--- src/rtl/sw_io_pkg.sv ---
// Shared constants and types for the memory-mapped switch input peripheral.
// Holds register offsets, default debounce timing and the read-select decode.
package sw_io_pkg;

  localparam int SW_W            = 16;
  localparam logic [31:0] OFFS_SW_VAL = 32'h0000_0000;
  localparam logic [31:0] OFFS_SW_CHG = 32'h0000_0004;
  localparam int DEF_TICK_DIV    = 100000;
  localparam int DEF_DEB_SAMPLES = 4;

  typedef enum logic {
    SEL_VAL = 1'b0,
    SEL_CHG = 1'b1
  } rd_sel_e;

  // Only address bit 2 distinguishes the two registers; upstream decodes the range.
  function automatic rd_sel_e decode_sel(input logic addr_bit2);
    return (addr_bit2 == OFFS_SW_CHG[2]) ? SEL_CHG : SEL_VAL;
  endfunction

endpackage

--- src/rtl/sw_debounce_lane.sv ---
// One switch bit: two-flop synchronizer, tick-driven sample shift register
// and debounced stable bit with a one-cycle change pulse.
module sw_debounce_lane
  import sw_io_pkg::*;
#(
  parameter int DEB_SAMPLES = DEF_DEB_SAMPLES
) (
  input  logic clk,
  input  logic rst_n,
  input  logic pin,
  input  logic tick,
  input  logic eval,
  output logic stable,
  output logic chg_set
);

  logic                   sync1;
  logic                   sync2;
  logic [DEB_SAMPLES-1:0] samples;
  logic                   all_one;
  logic                   all_zero;

  always_ff @(posedge clk or negedge rst_n) begin
    if (!rst_n) begin
      sync1 <= 1'b0;
      sync2 <= 1'b0;
    end else begin
      sync1 <= pin;
      sync2 <= sync1;
    end
  end

  always_ff @(posedge clk or negedge rst_n) begin
    if (!rst_n) begin
      samples <= '0;
    end else if (tick) begin
      samples <= {samples[DEB_SAMPLES-2:0], sync2};
    end
  end

  assign all_one  = &samples;
  assign all_zero = ~|samples;

  // eval is the cycle after a shift, so the window is judged once per tick.
  assign chg_set = eval & ((all_one & ~stable) | (all_zero & stable));

  always_ff @(posedge clk or negedge rst_n) begin
    if (!rst_n) begin
      stable <= 1'b0;
    end else if (chg_set) begin
      stable <= ~stable;
    end
  end

endmodule

--- src/rtl/switch_input_ctrl.sv ---
// Switch peripheral: debounced switch value and sticky clear-on-read change flags.
// Optional `SW_IRQ_EN adds a registered change-pending indicator on sw_irq.
module switch_input_ctrl
  import sw_io_pkg::*;
#(
  parameter int NUM_SW      = SW_W,
  parameter int TICK_DIV    = DEF_TICK_DIV,
  parameter int DEB_SAMPLES = DEF_DEB_SAMPLES
) (
  input  logic             clk,
  input  logic             rst_n,
  input  logic [SW_W-1:0]  sw_in,
  input  logic             SwitchCtrl,
  input  logic             ioRead,
  input  logic [31:0]      addr_in,
  output logic [SW_W-1:0]  io_rdata,
  output logic             sw_irq
);

  localparam int CW = $clog2(TICK_DIV);

  logic [CW-1:0]   presc;
  logic            tick;
  logic            tick_d;
  logic [SW_W-1:0] stable;
  logic [SW_W-1:0] chg_set;
  logic [SW_W-1:0] chg;
  logic            rd;
  rd_sel_e         sel;
  logic            flag_clr;
  logic            unused_addr;

  assign tick = (presc == CW'(TICK_DIV - 1));

  always_ff @(posedge clk or negedge rst_n) begin
    if (!rst_n) begin
      presc  <= '0;
      tick_d <= 1'b0;
    end else begin
      presc  <= tick ? '0 : presc + CW'(1);
      tick_d <= tick;
    end
  end

  for (genvar i = 0; i < NUM_SW; i++) begin : g_lane
    sw_debounce_lane #(
      .DEB_SAMPLES(DEB_SAMPLES)
    ) u_lane (
      .clk    (clk),
      .rst_n  (rst_n),
      .pin    (sw_in[i]),
      .tick   (tick),
      .eval   (tick_d),
      .stable (stable[i]),
      .chg_set(chg_set[i])
    );
  end

  assign rd          = SwitchCtrl & ioRead;
  assign sel         = decode_sel(addr_in[2]);
  assign flag_clr    = rd & (sel == SEL_CHG);
  assign unused_addr = ^{addr_in[31:3], addr_in[1:0]};

  // A change landing in the clearing cycle survives the clear.
  always_ff @(posedge clk or negedge rst_n) begin
    if (!rst_n) begin
      chg <= '0;
    end else if (flag_clr) begin
      chg <= chg_set;
    end else begin
      chg <= chg | chg_set;
    end
  end

  always_comb begin
    io_rdata = '0;
    if (rd) begin
      case (sel)
        SEL_CHG: io_rdata = chg;
        default: io_rdata = stable;
      endcase
    end
  end

`ifdef SW_IRQ_EN
  always_ff @(posedge clk or negedge rst_n) begin
    if (!rst_n) begin
      sw_irq <= 1'b0;
    end else begin
      sw_irq <= |chg;
    end
  end
`else
  assign sw_irq = 1'b0;
`endif

endmodule
--- config.mk ---
export PLATFORM = asap7
export DESIGN_NAME = switch_input_ctrl
export DESIGN_NICKNAME = d
export VERILOG_FILES = /design/src/rtl/sw_io_pkg.sv /design/src/rtl/sw_debounce_lane.sv /design/src/rtl/switch_input_ctrl.sv
export SDC_FILE = /design/constraint.sdc
export NUM_CORES = 1
export LEC_CHECK = 0
export ABC_AREA = 1
export BUFFER_PORTS_ARGS = -buffer_cell BUFx2_ASAP7_75t_R
export CORE_MARGIN = 3
export CORE_UTILIZATION = 50
export CORNER = TC
export CTS_CLUSTER_DIAMETER = 10
export DETAILED_ROUTE_END_ITERATION = 7
export GPL_TIMING_DRIVEN = 1
export PLACE_DENSITY = 0.81
export SYNTH_ARGS = -nofsm -noshare
export SYNTH_HDL_FRONTEND = slang
export SYNTH_HIERARCHICAL = 1
export SYNTH_MINIMUM_KEEP_SIZE = 0
export SYNTH_SLANG_ARGS = --single-unit
export TNS_END_PERCENT = 100
--- constraint.sdc ---
# times in ps, capacitances in fF
create_clock -name clk -period 670 [get_ports clk]
set_clock_uncertainty 10 [all_clocks]
set_input_delay 67 -clock clk [delete_from_list [all_inputs] [get_ports clk]]
set_output_delay 67 -clock clk [all_outputs]
set_load 2 [all_outputs]
# Yosys cells after proc, flatten, opt, wreduce, memory -nomap -nowiden

Index checks and enable logic that the tools add are counted.

Add/sub/neg operators: 1
Equality and inequality tests: 1
Multiplexer cells: 5
Bitwise gates (word level): 83
Reductions and logical operators: 48

Operators by type and width:

| kind                  | number |
|---|---|
| $reduce_and 4->1      | 16 |
| $reduce_or 4->1       | 16 |
| $and 1x1->1           | 50 |
| $mux 16               | 3 |
| $add 17x1->17 const B | 1 |
| $eq 17x17->1 const B  | 1 |
| $mux 17               | 1 |
| $logic_not 1->1       | 16 |
| $not 1->1             | 16 |
| $or 1x1->1            | 16 |
| $or 16x16->16         | 1 |
| $mux 1                | 1 |

Register bits after elaboration: 146
Input port bits: 52
Output and inout port bits: 17
Word-level logic and storage cells: 205

# Logic depth before layout (Yosys ltp)

Gate-level depths: netlist of the first run.

Depth in word-level cells: 7
Mapped depth: 8
Depth with buffers taken out: 7

# Cells and area by module

Netlist of the first run, hierarchy kept.

Modules (own cells, without submodules):

| module            | instances | cells an instance | area an instance (sq um) | sequential area each (sq um) |
|---|---|---|---|---|
| sw_debounce_lane  | 16        | 31                | 4.695                    | 2.654 |
| switch_input_ctrl | 1         | 212               | 30.210                   | 12.889 |

# Least setup slack after synthesis of the first run

No wires, ideal clock.

Path type: flip-flop to flip-flop
From: register presc[0]
To: register g_lane[0].u_lane.samples[2]
Arrival: 272.8 ps
Required time: 641.2 ps
Slack: 368.4 ps
Stages on the path, launching flop included: 9
Period minus slack after synthesis: 301.6 ps
Cells stage by stage: DFFASRHQNx1 -> NOR2x2 -> NAND2x2 -> NOR2x2 -> NAND2x2 -> NOR2x2 -> BUFx2 -> NAND2x1 -> OA21x2

Word-level cells in the longest chain between the ends: 1

RTL lines:

| element                  | line                    | RTL |
|---|---|---|
| start: declaration       | switch_input_ctrl.sv:22 | `logic [CW-1:0] presc;` |
| start signal: assignment | switch_input_ctrl.sv:40 | `presc <= tick ? '0 : presc + CW'(1);` |
| $eq 17x17->1             | switch_input_ctrl.sv:33 | `assign tick = (presc == CW'(TICK_DIV - 1));` |
| net tick                 | switch_input_ctrl.sv:23 | `logic tick;` |
| end signal: assignment   | sw_debounce_lane.sv:37  | `samples <= {samples[DEB_SAMPLES-2:0], sync2};` |
| end: declaration         | sw_debounce_lane.sv:19  | `logic [DEB_SAMPLES-1:0] samples;` |

The timed path passes the listed nets, and every way through them passes these cells.
A chain may end at the register's enable or synchronous reset.

# Worst setup path after layout of the first run

From: register presc[0]
To: register g_lane[0].u_lane.samples[0]

The elaborated chain is that of the path after synthesis.

==> summary.txt, run 1 <==
Yosys warnings = 48
pwr dens = 3416 nW/µm²
endpoints failing setup = 0
global route hottest layer = M2
post-DP HPWL = 1046 µm
M3 Use GR = 9.686%
post-synthesis compound-gate area fraction = 12.93%
highest clock rate = 2334 MHz
crit path launch = presc[0]$_DFF_PN0_
Post-CTS Setup Repair Bufs = 0
Die Area = 420.8 µm²
Fin. Hold Viols = 0
fin area = 122.2 µm²
largest net degree at the start of global routing = 113
r2r setup slk = 242 ps
Longest Clk Path Bufs = 2
Critical Path End Type = register
CP max FO = 97
status = complete, no violations
Setup TNS = 0 ps
Detail Route Antenna Nets = 0
CTS tree = built
vias per cell = 5.968
sequential share of the synthesized area = 52.55%
Final min period = 428.4 ps
Synth area leader = DFFASRHQNx1
Max rail drop VDD = 0.001465 V
P_leak = 88.12 nW
Die Width = 20.51 µm
DP Area = 114.7 µm²
cell count after synthesis = 708
CP Class = register to register
Iter 0 DRT Violations = 173
Placer Congestion = 0.5094
Num CTS Buffers = 17
Total GRT Usage = 4.802%
total grt overflow = 0
Routed WL = 1564 µm
CORE AREA = 203.2 µm²
Slew Limit Fails = 0
Worst Tran Pin Value = 229.8 ps
area share of xor/xnor cells in the synthesized design = 4.028%
adder-cell area share of the yosys netlist = 0%
Fill cells = 1,006
top cells by count, synth = DFFASRHQNx1, INVx1, NOR2x1, NAND2x1, OA21x2
Worst slew margin = 28.18%
Synth Cell Area = 105.3 µm²
DIE HEIGHT = 20.51 µm
Ports = 69
vias in the first global route = 5,724
Synth area leaders = DFFASRHQNx1, NOR2x1, NAND2x1
hold wc startpoint = sw_in[1]
Final #Nets = 953
Final Cycle Share = 63.94%
Max-Cap Viols = 0
DRC viols = 0
Area Growth Syn to Fin = 16.03%
RR Startpoint = presc[0]$_DFF_PN0_
Multi-input gate area = 42.22 µm²
post-synthesis area per instance = 0.1488 µm²
clock-pin slew on the worst setup and hold paths = 15 ps
CTS Root Cell = BUFx4
simple-gate share of the synthesized area = 23.13%
utilization after layout = 60.15%
Reg area = 55.35 µm²
n_diodes = 0
DR vias = 6,069
initial core utilization = 51.84%
post-CTS sizing = 0
M2 Use GR = 10.28%
clock net sink count = 146
CTS H-Tree Depth = 4
unrepaired setup endpoints after global routing = no
#FFs+latches synth = 146
# rows = 52
share of cells above drive strength 1 = 23.77%
largest family of logic cells by synthesized area = simple AND/OR/NAND/NOR gates
Worst EP required = 724 ps
path type of the worst min-delay path = primary input to register
routed length per placed instance = 1.538 µm
count of cell types in the netlist = 26
count leader, synth = DFFASRHQNx1
Arr. time, crit path = 482 ps
wire length of the first global-routing pass = 2641 µm
most common flop cell mapped by yosys = DFFASRHQNx1
asr flop ratio synth = 100.0%
M4 Track Usage GR = 1.605%
DRT Pass-1 Iters = 3
Clock Latency Late Sink = 84 ps
IO buf count = 36
Synth top area share = 52.55%
CP startpoint kind = register
[flip-flops by register name, summed over array words and instances, names as in the netlist]
register,flops
g_lane.u_lane/samples,64
presc,17
chg,16
g_lane.u_lane/stable,16
g_lane.u_lane/sync1,16
g_lane.u_lane/sync2,16
tick_d,1
[per-stage QoR]
stage	power, mW	worst slack [ps]	cells	hold WS, ps
2_1_floorplan	0.1729	368.4	837	35.84
3_3_place_gp	0.1813	260.6	951	36.76
3_5_place_dp	0.1815	256.8	951	37.29
4_1_cts	0.4193	250.6	1017	4.316
5_1_grt	0.4303	221.7	1017	0.9032
6_report	0.4175	241.6	1017	7.511
[what timing repair did]
action	in CTS	in global routing
endpoints found under the setup margin	0	0
hold buffers	35	0
hold endpoints to repair	50	0
[report_power, final]
part	total (mW)	switching, mW	internal [mW]
clock network	0.236	0.0996	0.136
logic	0.0230	0.0159	0.00704
registers	0.158	0.00108	0.157
total	0.418	0.117	0.301
[worst paths after layout]
check / to / cells after the start
worst max register to register: g_lane[0].u_lane/samples[0]$_DFFE_PN0P_ / 8
worst max-delay path: g_lane[0].u_lane/samples[0]$_DFFE_PN0P_ / 8
min in group asynchronous: chg[10]$_DFF_PN0_ / 3
worst min-delay path: g_lane[1].u_lane/sync1$_DFF_PN0_ / 3
max in group asynchronous: presc[4]$_DFF_PN0_ / 4
worst min register to register: g_lane[1].u_lane/sync2$_DFF_PN0_ / 1
[cells by family (layout without fill, tap and decap cells)]
| group | after synthesis | in the layout |
|---|---|---|
| AOI/OAI and AO/OA | 137 | 137 |
| xor gates and xnor gates | 25 | 25 |
| buffers and inverters | 135 | 211 |
| DFF | 146 | 146 |
| other | 18 | 147 |
| and+or+nand+nor | 247 | 247 |
[layout by cell type (no fill, tap or decap)]
cell and instances:
OR3x1 1, XNOR2x2 2, NAND3x1 19, BUFx6f 1, TIEHIx1 146, NOR2x2 11, OAI21x1 4, BUFx2 73
NAND2x1 83, INVx5 1, TIELOx1 1, BUFx10 20, NAND3x2 1, AO21x1 49, AND4x1 3, OA21x2 64
AOI21x1 20, INVx1 107, BUFx4 2, INVx4 2, DFFASRHQNx1 146, XOR2x2 7, AND3x1 1, NOR2x1 99
BUFx8 1, AND2x2 21, NOR3x1 1, NAND2x2 7, INVx3 4, XOR2x1 16
[cell type report]
type,count,share of cell area [%]
Tie cell,147,5.261
Clock inverter,7,0.4653
Multi-Input combinational cell,409,34.55
Inverter,107,3.830
Clock buffer,24,3.579
Timing Repair Buffer,73,4.545
Sequential cell,146,45.29
Tap cell,104,2.481
[critical path, cell delays in order (launching register included)]
cell and delay [ps]:
DFFASRHQNx1 73, NOR2x2 27, NAND2x2 28, NOR2x2 23, NAND2x2 26, NOR2x2 63
BUFx10 72, NAND2x1 29, OA21x2 25
[per-layer routing]
layer,routed length (µm),part of all wire [%],up-vias
M6,0,0,0
M3,788,50,236
M2,586,37,3427
M4,122,7.8,45
M1,-,-,2361
M5,67,4.3,0
M7,0,0,-
No activity file was read; power rests on OpenSTA's default activity.
==> run 2: changes to the inputs <==
--- a/config.mk
+++ b/config.mk
@@ -13,7 +13,7 @@
 export CTS_CLUSTER_DIAMETER = 10
 export DETAILED_ROUTE_END_ITERATION = 7
 export GPL_TIMING_DRIVEN = 1
-export PLACE_DENSITY = 0.81
+export PLACE_DENSITY = 0.84
 export SYNTH_ARGS = -nofsm -noshare
 export SYNTH_HDL_FRONTEND = slang
 export SYNTH_HIERARCHICAL = 1
==> constraint.sdc (replaced) <==
# times in ps, capacitances in fF
create_clock -name clk -period 380 [get_ports clk]
set_clock_uncertainty 10 [all_clocks]
set_input_delay 38 -clock clk [delete_from_list [all_inputs] [get_ports clk]]
set_output_delay 38 -clock clk [all_outputs]
set_load 2 [all_outputs]
==> run 2 against run 1 <==
Effect of this change:
- routed wire length up 3.1%
- maximum frequency up 18%
- hold slack worse by 1.5 ps
- sequential power up 77%
- critical endpoint is now g_lane[6].u_lane/samples[0]$_DFFE_PN0P_
==> summary.txt, run 2 (synthesized netlist as in run 1, its figures left out) <==
status = complete, no violations
routed length per placed instance = 1.522 µm
CP max FO = 54
Worst slew margin = 45.24%
Final min period = 362.2 ps
Final #Nets = 994
DRT Pass-1 Iters = 4
post-CTS sizing = 0
Longest Clk Path Bufs = 2
Reg area = 55.35 µm²
max reg flops = 64
Post-CTS Setup Repair Bufs = 0
CTS H-Tree Depth = 4
CTS tree = built
Max rail drop VDD = 0.002952 V
DP Area = 115.9 µm²
CTS Root Cell = BUFx4
Worst Reg-to-Reg Cells = 8
highest clock rate = 2761 MHz
CORE AREA = 203.2 µm²
CTS Hold Buffers Added = 67
Num CTS Buffers = 17
Iter 0 DRT Violations = 132
largest net degree at the start of global routing = 59
endpoints failing setup = 0
IO buf count = 36
path type of the worst min-delay path = primary input to asynchronous set/reset pin
Critical Path End Type = register
Worst Tran Pin Value = 175.2 ps
r2r setup slk = 18 ps
terminus of the critical flop-to-flop path = g_lane[6].u_lane/samples[0]$_DFFE_PN0P_
Worst EP required = 433 ps
vias per cell = 5.853
M4 WL = 132 µm
RR Startpoint = presc[0]$_DFF_PN0_
Ports = 69
Die Width = 20.51 µm
Multi-input gate area = 42.22 µm²
Placer Congestion = 0.5230
Arr. time, crit path = 416 ps
Fill cells = 1,017
Die Area = 420.8 µm²
CP Class = register to register
Max-Cap Viols = 0
pwr dens = 5921 nW/µm²
DR vias = 6,198
post-DP HPWL = 1087 µm
routed wl M3 = 849 µm
Clock Latency Late Sink = 84 ps
biggest regs = g_lane.u_lane/samples x64, presc x17
Final Cycle Share = 95.31%
n_diodes = 0
unrepaired setup endpoints after global routing = no
wire length on M2 = 571 µm
DIE HEIGHT = 20.51 µm
total grt overflow = 0
Setup TNS = 0 ps
clock-pin slew on the worst setup and hold paths = 16 ps
Total GRT Usage = 4.921%
share of cells above drive strength 1 = 27.12%
CP startpoint kind = register
initial core utilization = 51.84%
wire length of the first global-routing pass = 2737 µm
most frequent cells in the layout = DFFASRHQNx1, TIEHIx1, INVx1, BUFx2, NOR2x1
fin area = 126.1 µm²
# rows = 52
Area Growth Syn to Fin = 19.68%
Fin. Hold Viols = 0
DRC viols = 0
vias in the first global route = 6,004
Routed WL = 1612 µm
Slew Limit Fails = 0
clock net sink count = 146
Detail Route Antenna Nets = 0
P_leak = 93.37 nW
Top reg by flops = g_lane.u_lane/samples
## run 2: changes by cell type in the layout (fill, tap and decap cells not counted)
cell          before  now
CKINVDCx5p33       0    1
BUFx24             0    1
BUFx2             73  103
BUFx3              0    6
INVx3              4    3
INVx4              2    4
BUFx8              1    3
INVx5              1    2
BUFx6f             1    4
BUFx10            20   17
## run 2: worst max path at each step
stage                                   from  depth (start not counted)                                        to  slack, ps
after floorplan           presc[0]$_DFF_PN0_                          8   g_lane[0].u_lane/samples[2]$_DFFE_PN0P_         78
after global placement    presc[0]$_DFF_PN0_                          8  g_lane[10].u_lane/samples[2]$_DFFE_PN0P_         46
after detailed placement  presc[0]$_DFF_PN0_                          8  g_lane[10].u_lane/samples[2]$_DFFE_PN0P_         39
after CTS                 presc[0]$_DFF_PN0_                          8  g_lane[10].u_lane/samples[2]$_DFFE_PN0P_         36
after global routing      presc[0]$_DFF_PN0_                          8   g_lane[3].u_lane/samples[0]$_DFFE_PN0P_         10
final                     presc[0]$_DFF_PN0_                          8   g_lane[6].u_lane/samples[0]$_DFFE_PN0P_         18
## run 2: layout make-up
class / instances / share of cell area [%]
tie: 147 / 5.101
inverter: 107 / 3.713
sequential: 146 / 43.90
tap: 104 / 2.406
multi-input combinational: 409 / 33.50
timing repair buffer: 114 / 7.206
clock buffer: 22 / 3.308
clock inverter: 10 / 0.8675
## run 2: report_power, final
part           switching, mW  internal [mW]  total (mW)
clock network          0.184          0.236       0.420
registers            0.00198          0.277       0.279
logic                 0.0298         0.0171      0.0470
total                  0.216          0.530       0.746
## run 2: layer usage
metal	track usage [%]	share of wire, %
M7	0	0
M6	0	0
M5	1.643	3.6
M4	1.652	8.2
M3	10.33	53
M2	10.31	35
## run 2: critical path: stages, from the launching register on
cell	delay [ps]
DFFASRHQNx1	75
NOR2x2	28
NAND2x2	29
NOR2x2	22
NAND2x2	25
NOR2x2	40
BUFx24	45
NAND2x1	21
OA21x2	24
## run 2: metrics by stage
step / total power [mW] / utilization [%] / instances / setup WS, ps / hold slack [ps]
after floorplan: 0.3048 / - / 837 / 78.37 / 6.837
after global placement: 0.3205 / 57.05 / 960 / 45.51 / 33.45
after detailed placement: 0.3208 / 57.05 / 960 / 39.50 / 33.55
after CTS: 0.7512 / 62.04 / 1059 / 35.80 / 5.294
after global routing: 0.7693 / 62.04 / 1059 / 10.19 / 6.085
final: 0.7464 / 62.04 / 1059 / 17.80 / 5.964
==> run 3: changes to the inputs <==
--- a/config.mk
+++ b/config.mk
@@ -7,13 +7,15 @@
 export LEC_CHECK = 0
 export ABC_AREA = 1
 export BUFFER_PORTS_ARGS = -buffer_cell BUFx2_ASAP7_75t_R
+export CELL_PAD_IN_SITES_DETAIL_PLACEMENT = 2
+export CELL_PAD_IN_SITES_GLOBAL_PLACEMENT = 2
 export CORE_MARGIN = 3
-export CORE_UTILIZATION = 50
+export CORE_UTILIZATION = 37
 export CORNER = TC
 export CTS_CLUSTER_DIAMETER = 10
 export DETAILED_ROUTE_END_ITERATION = 7
 export GPL_TIMING_DRIVEN = 1
-export PLACE_DENSITY = 0.84
+export PLACE_DENSITY = 0.88
 export SYNTH_ARGS = -nofsm -noshare
 export SYNTH_HDL_FRONTEND = slang
 export SYNTH_HIERARCHICAL = 1
==> run 3 against run 2 <==
Effect of this change:
- hold slack got worse by 1.9 ps
- clock power grew 3%
- non-clock buffer count up 4
- routed wire length grew 22%
- via count increased by 1.6%
- die area rose by 24%
- sequential power about the same
- combinational power increased by 2%
- cell count rose by 2.0%
- critical path depth stayed put
- sequential cell count unchanged
- count of clock-buffer cells in the layout unchanged
- largest cell class unchanged
==> summary.txt, run 3 (synthesized netlist as in run 1, its figures left out) <==
Worst Reg-to-Reg Cells = 8
DP Area = 116.6 µm²
final worst setup slack = 23.31 ps
n_diodes = 0
M2 Use GR = 9.776%
biggest regs = g_lane.u_lane/samples x64, presc x17
post-DP HPWL = 1303 µm
CORE AREA = 277.5 µm²
Longest Clk Path Bufs = 2
Worst slew margin = 39.48%
Num CTS Buffers = 17
Die Area = 523.1 µm²
Max-Cap Viols = 0
Worst Tran Pin Value = 193.7 ps
Iter 0 DRT Violations = 88
vias per cell = 5.832
RR Startpoint = presc[0]$_DFF_PN0_
Power, Total = 0.7582 mW
Ports = 69
Top reg by flops = g_lane.u_lane/samples
Final Cycle Share = 93.87%
M4 Track Usage GR = 1.555%
Fin. Hold Viols = 0
initial core utilization = 37.96%
Clock Latency Late Sink = 86 ps
fin area = 126.5 µm²
DRT Pass-1 Iters = 3
vias in the first global route = 6,641
unrepaired setup endpoints after global routing = no
Critical Path End Type = register
Worst EP required = 435 ps
path type of the worst min-delay path = primary input to asynchronous set/reset pin
Final min period = 356.7 ps
Die Width = 22.87 µm
largest net degree at the start of global routing = 78
share of cells above drive strength 1 = 27.35%
most frequent cells in the layout = DFFASRHQNx1, TIEHIx1, INVx1, BUFx2, NOR2x1
CP max stage delay = 73 ps
DR vias = 6,299
endpoints failing setup = 0
M4 WL = 96 µm
clock-pin slew on the worst setup and hold paths = 16 ps
routed wl M3 = 1064 µm
CP bufs+invs = 1
Post-CTS Setup Repair Bufs = 0
Placer Congestion = 0.5355
CTS H-Tree Depth = 4
routed length per placed instance = 1.827 µm
# rows = 61
crit path cell chain = NOR2x2, NAND2x2, NOR2x2, NAND2x2, NOR2x2, BUFx10, NAND2x1, OA21x2
Fill cells = 1,747
CTS Root Cell = BUFx4
wire length on M2 = 762 µm
Setup TNS = 0 ps
M3 Use GR = 10.60%
Area Growth Syn to Fin = 20.14%
P_leak = 93.57 nW
CP Class = register to register
DIE HEIGHT = 22.87 µm
r2r setup slk = 23 ps
pre-CTS setup slack = 33.69 ps
global route hottest layer = M3
total grt overflow = 0
wire length of the first global-routing pass = 3325 µm
CP top delay family = simple AND/OR/NAND/NOR gates
status = complete, no violations
Arr. time, crit path = 411 ps
Detail Route Antenna Nets = 0
Max rail drop VDD = 0.002483 V
IO buf count = 36
max reg flops = 64
pwr dens = 5992 nW/µm²
highest clock rate = 2804 MHz
DRC viols = 0
clock net sink count = 146
Crit path top cell by count = NOR2x2
Final #Nets = 998
CTS tree = built
Slew Limit Fails = 0
Slowest-stage cell, CP = DFFASRHQNx1
CP max FO = 33
CP startpoint kind = register
Total GRT Usage = 4.810%
terminus of the critical flop-to-flop path = g_lane[11].u_lane/samples[2]$_DFFE_PN0P_
Fin Hold WS = 4.104 ps
Crit. path cell count = 8
Routed WL = 1973 µm
-- run 3: worst max path at each step --
stage,startpoint,endpoint,slack [ps]
2_1_floorplan,presc[0]$_DFF_PN0_,g_lane[0].u_lane/samples[2]$_DFFE_PN0P_,78
3_5_place_dp,presc[0]$_DFF_PN0_,g_lane[7].u_lane/samples[2]$_DFFE_PN0P_,34
6_report,presc[0]$_DFF_PN0_,g_lane[11].u_lane/samples[2]$_DFFE_PN0P_,23
5_1_grt,presc[0]$_DFF_PN0_,g_lane[7].u_lane/samples[2]$_DFFE_PN0P_,11
4_1_cts,presc[0]$_DFF_PN0_,g_lane[12].u_lane/samples[2]$_DFFE_PN0P_,25
3_3_place_gp,presc[0]$_DFF_PN0_,g_lane[7].u_lane/samples[2]$_DFFE_PN0P_,41
-- run 3: power by group --
| part | internal, mW | switching (mW) | total [mW] |
|---|---|---|---|
| Clock | 0.243 | 0.189 | 0.431 |
| Combinational | 0.0172 | 0.0306 | 0.0478 |
| Sequential | 0.277 | 0.00196 | 0.279 |
| Total | 0.537 | 0.221 | 0.758 |
-- run 3: area by class of cell --
class                      count  area (µm²)  area share (%)
tie                          147       6.430           5.081
inverter                     107       4.680           3.699
multi-input combinational    409       42.22           33.37
clock inverter                 9      0.8456          0.6683
clock buffer                  22       4.257           3.364
tap                          122       3.558           2.811
sequential                   146       55.35           43.74
timing repair buffer         118       9.200           7.270
-- run 3: worst min-delay path: stages --
cell and delay (ps):
BUFx2 13, BUFx2 16, BUFx4 26, BUFx6f 39
-- run 3: timing repair --
item | 4_1_cts | 5_1_grt
setup endpoints to repair | 0 | 0
gates resized for setup | 0 | 0
hold endpoints to repair | 48 | 0
hold buffers | 67 | 0
-- run 3: metal layers --
layer / vias to the layer above / share of wire [%]
M2: 3646 / 39
M7: - / 0
M5: 0 / 2.6
M3: 159 / 54
M4: 43 / 4.9
M6: 0 / 0
M1: 2451 / -
-- run 3: through the flow --
stage          util (%)  cells
5_1_grt           45.60   1080
6_report          45.60   1080
2_1_floorplan         -    837
3_5_place_dp      42.00    982
4_1_cts           45.60   1080
3_3_place_gp      42.00    982
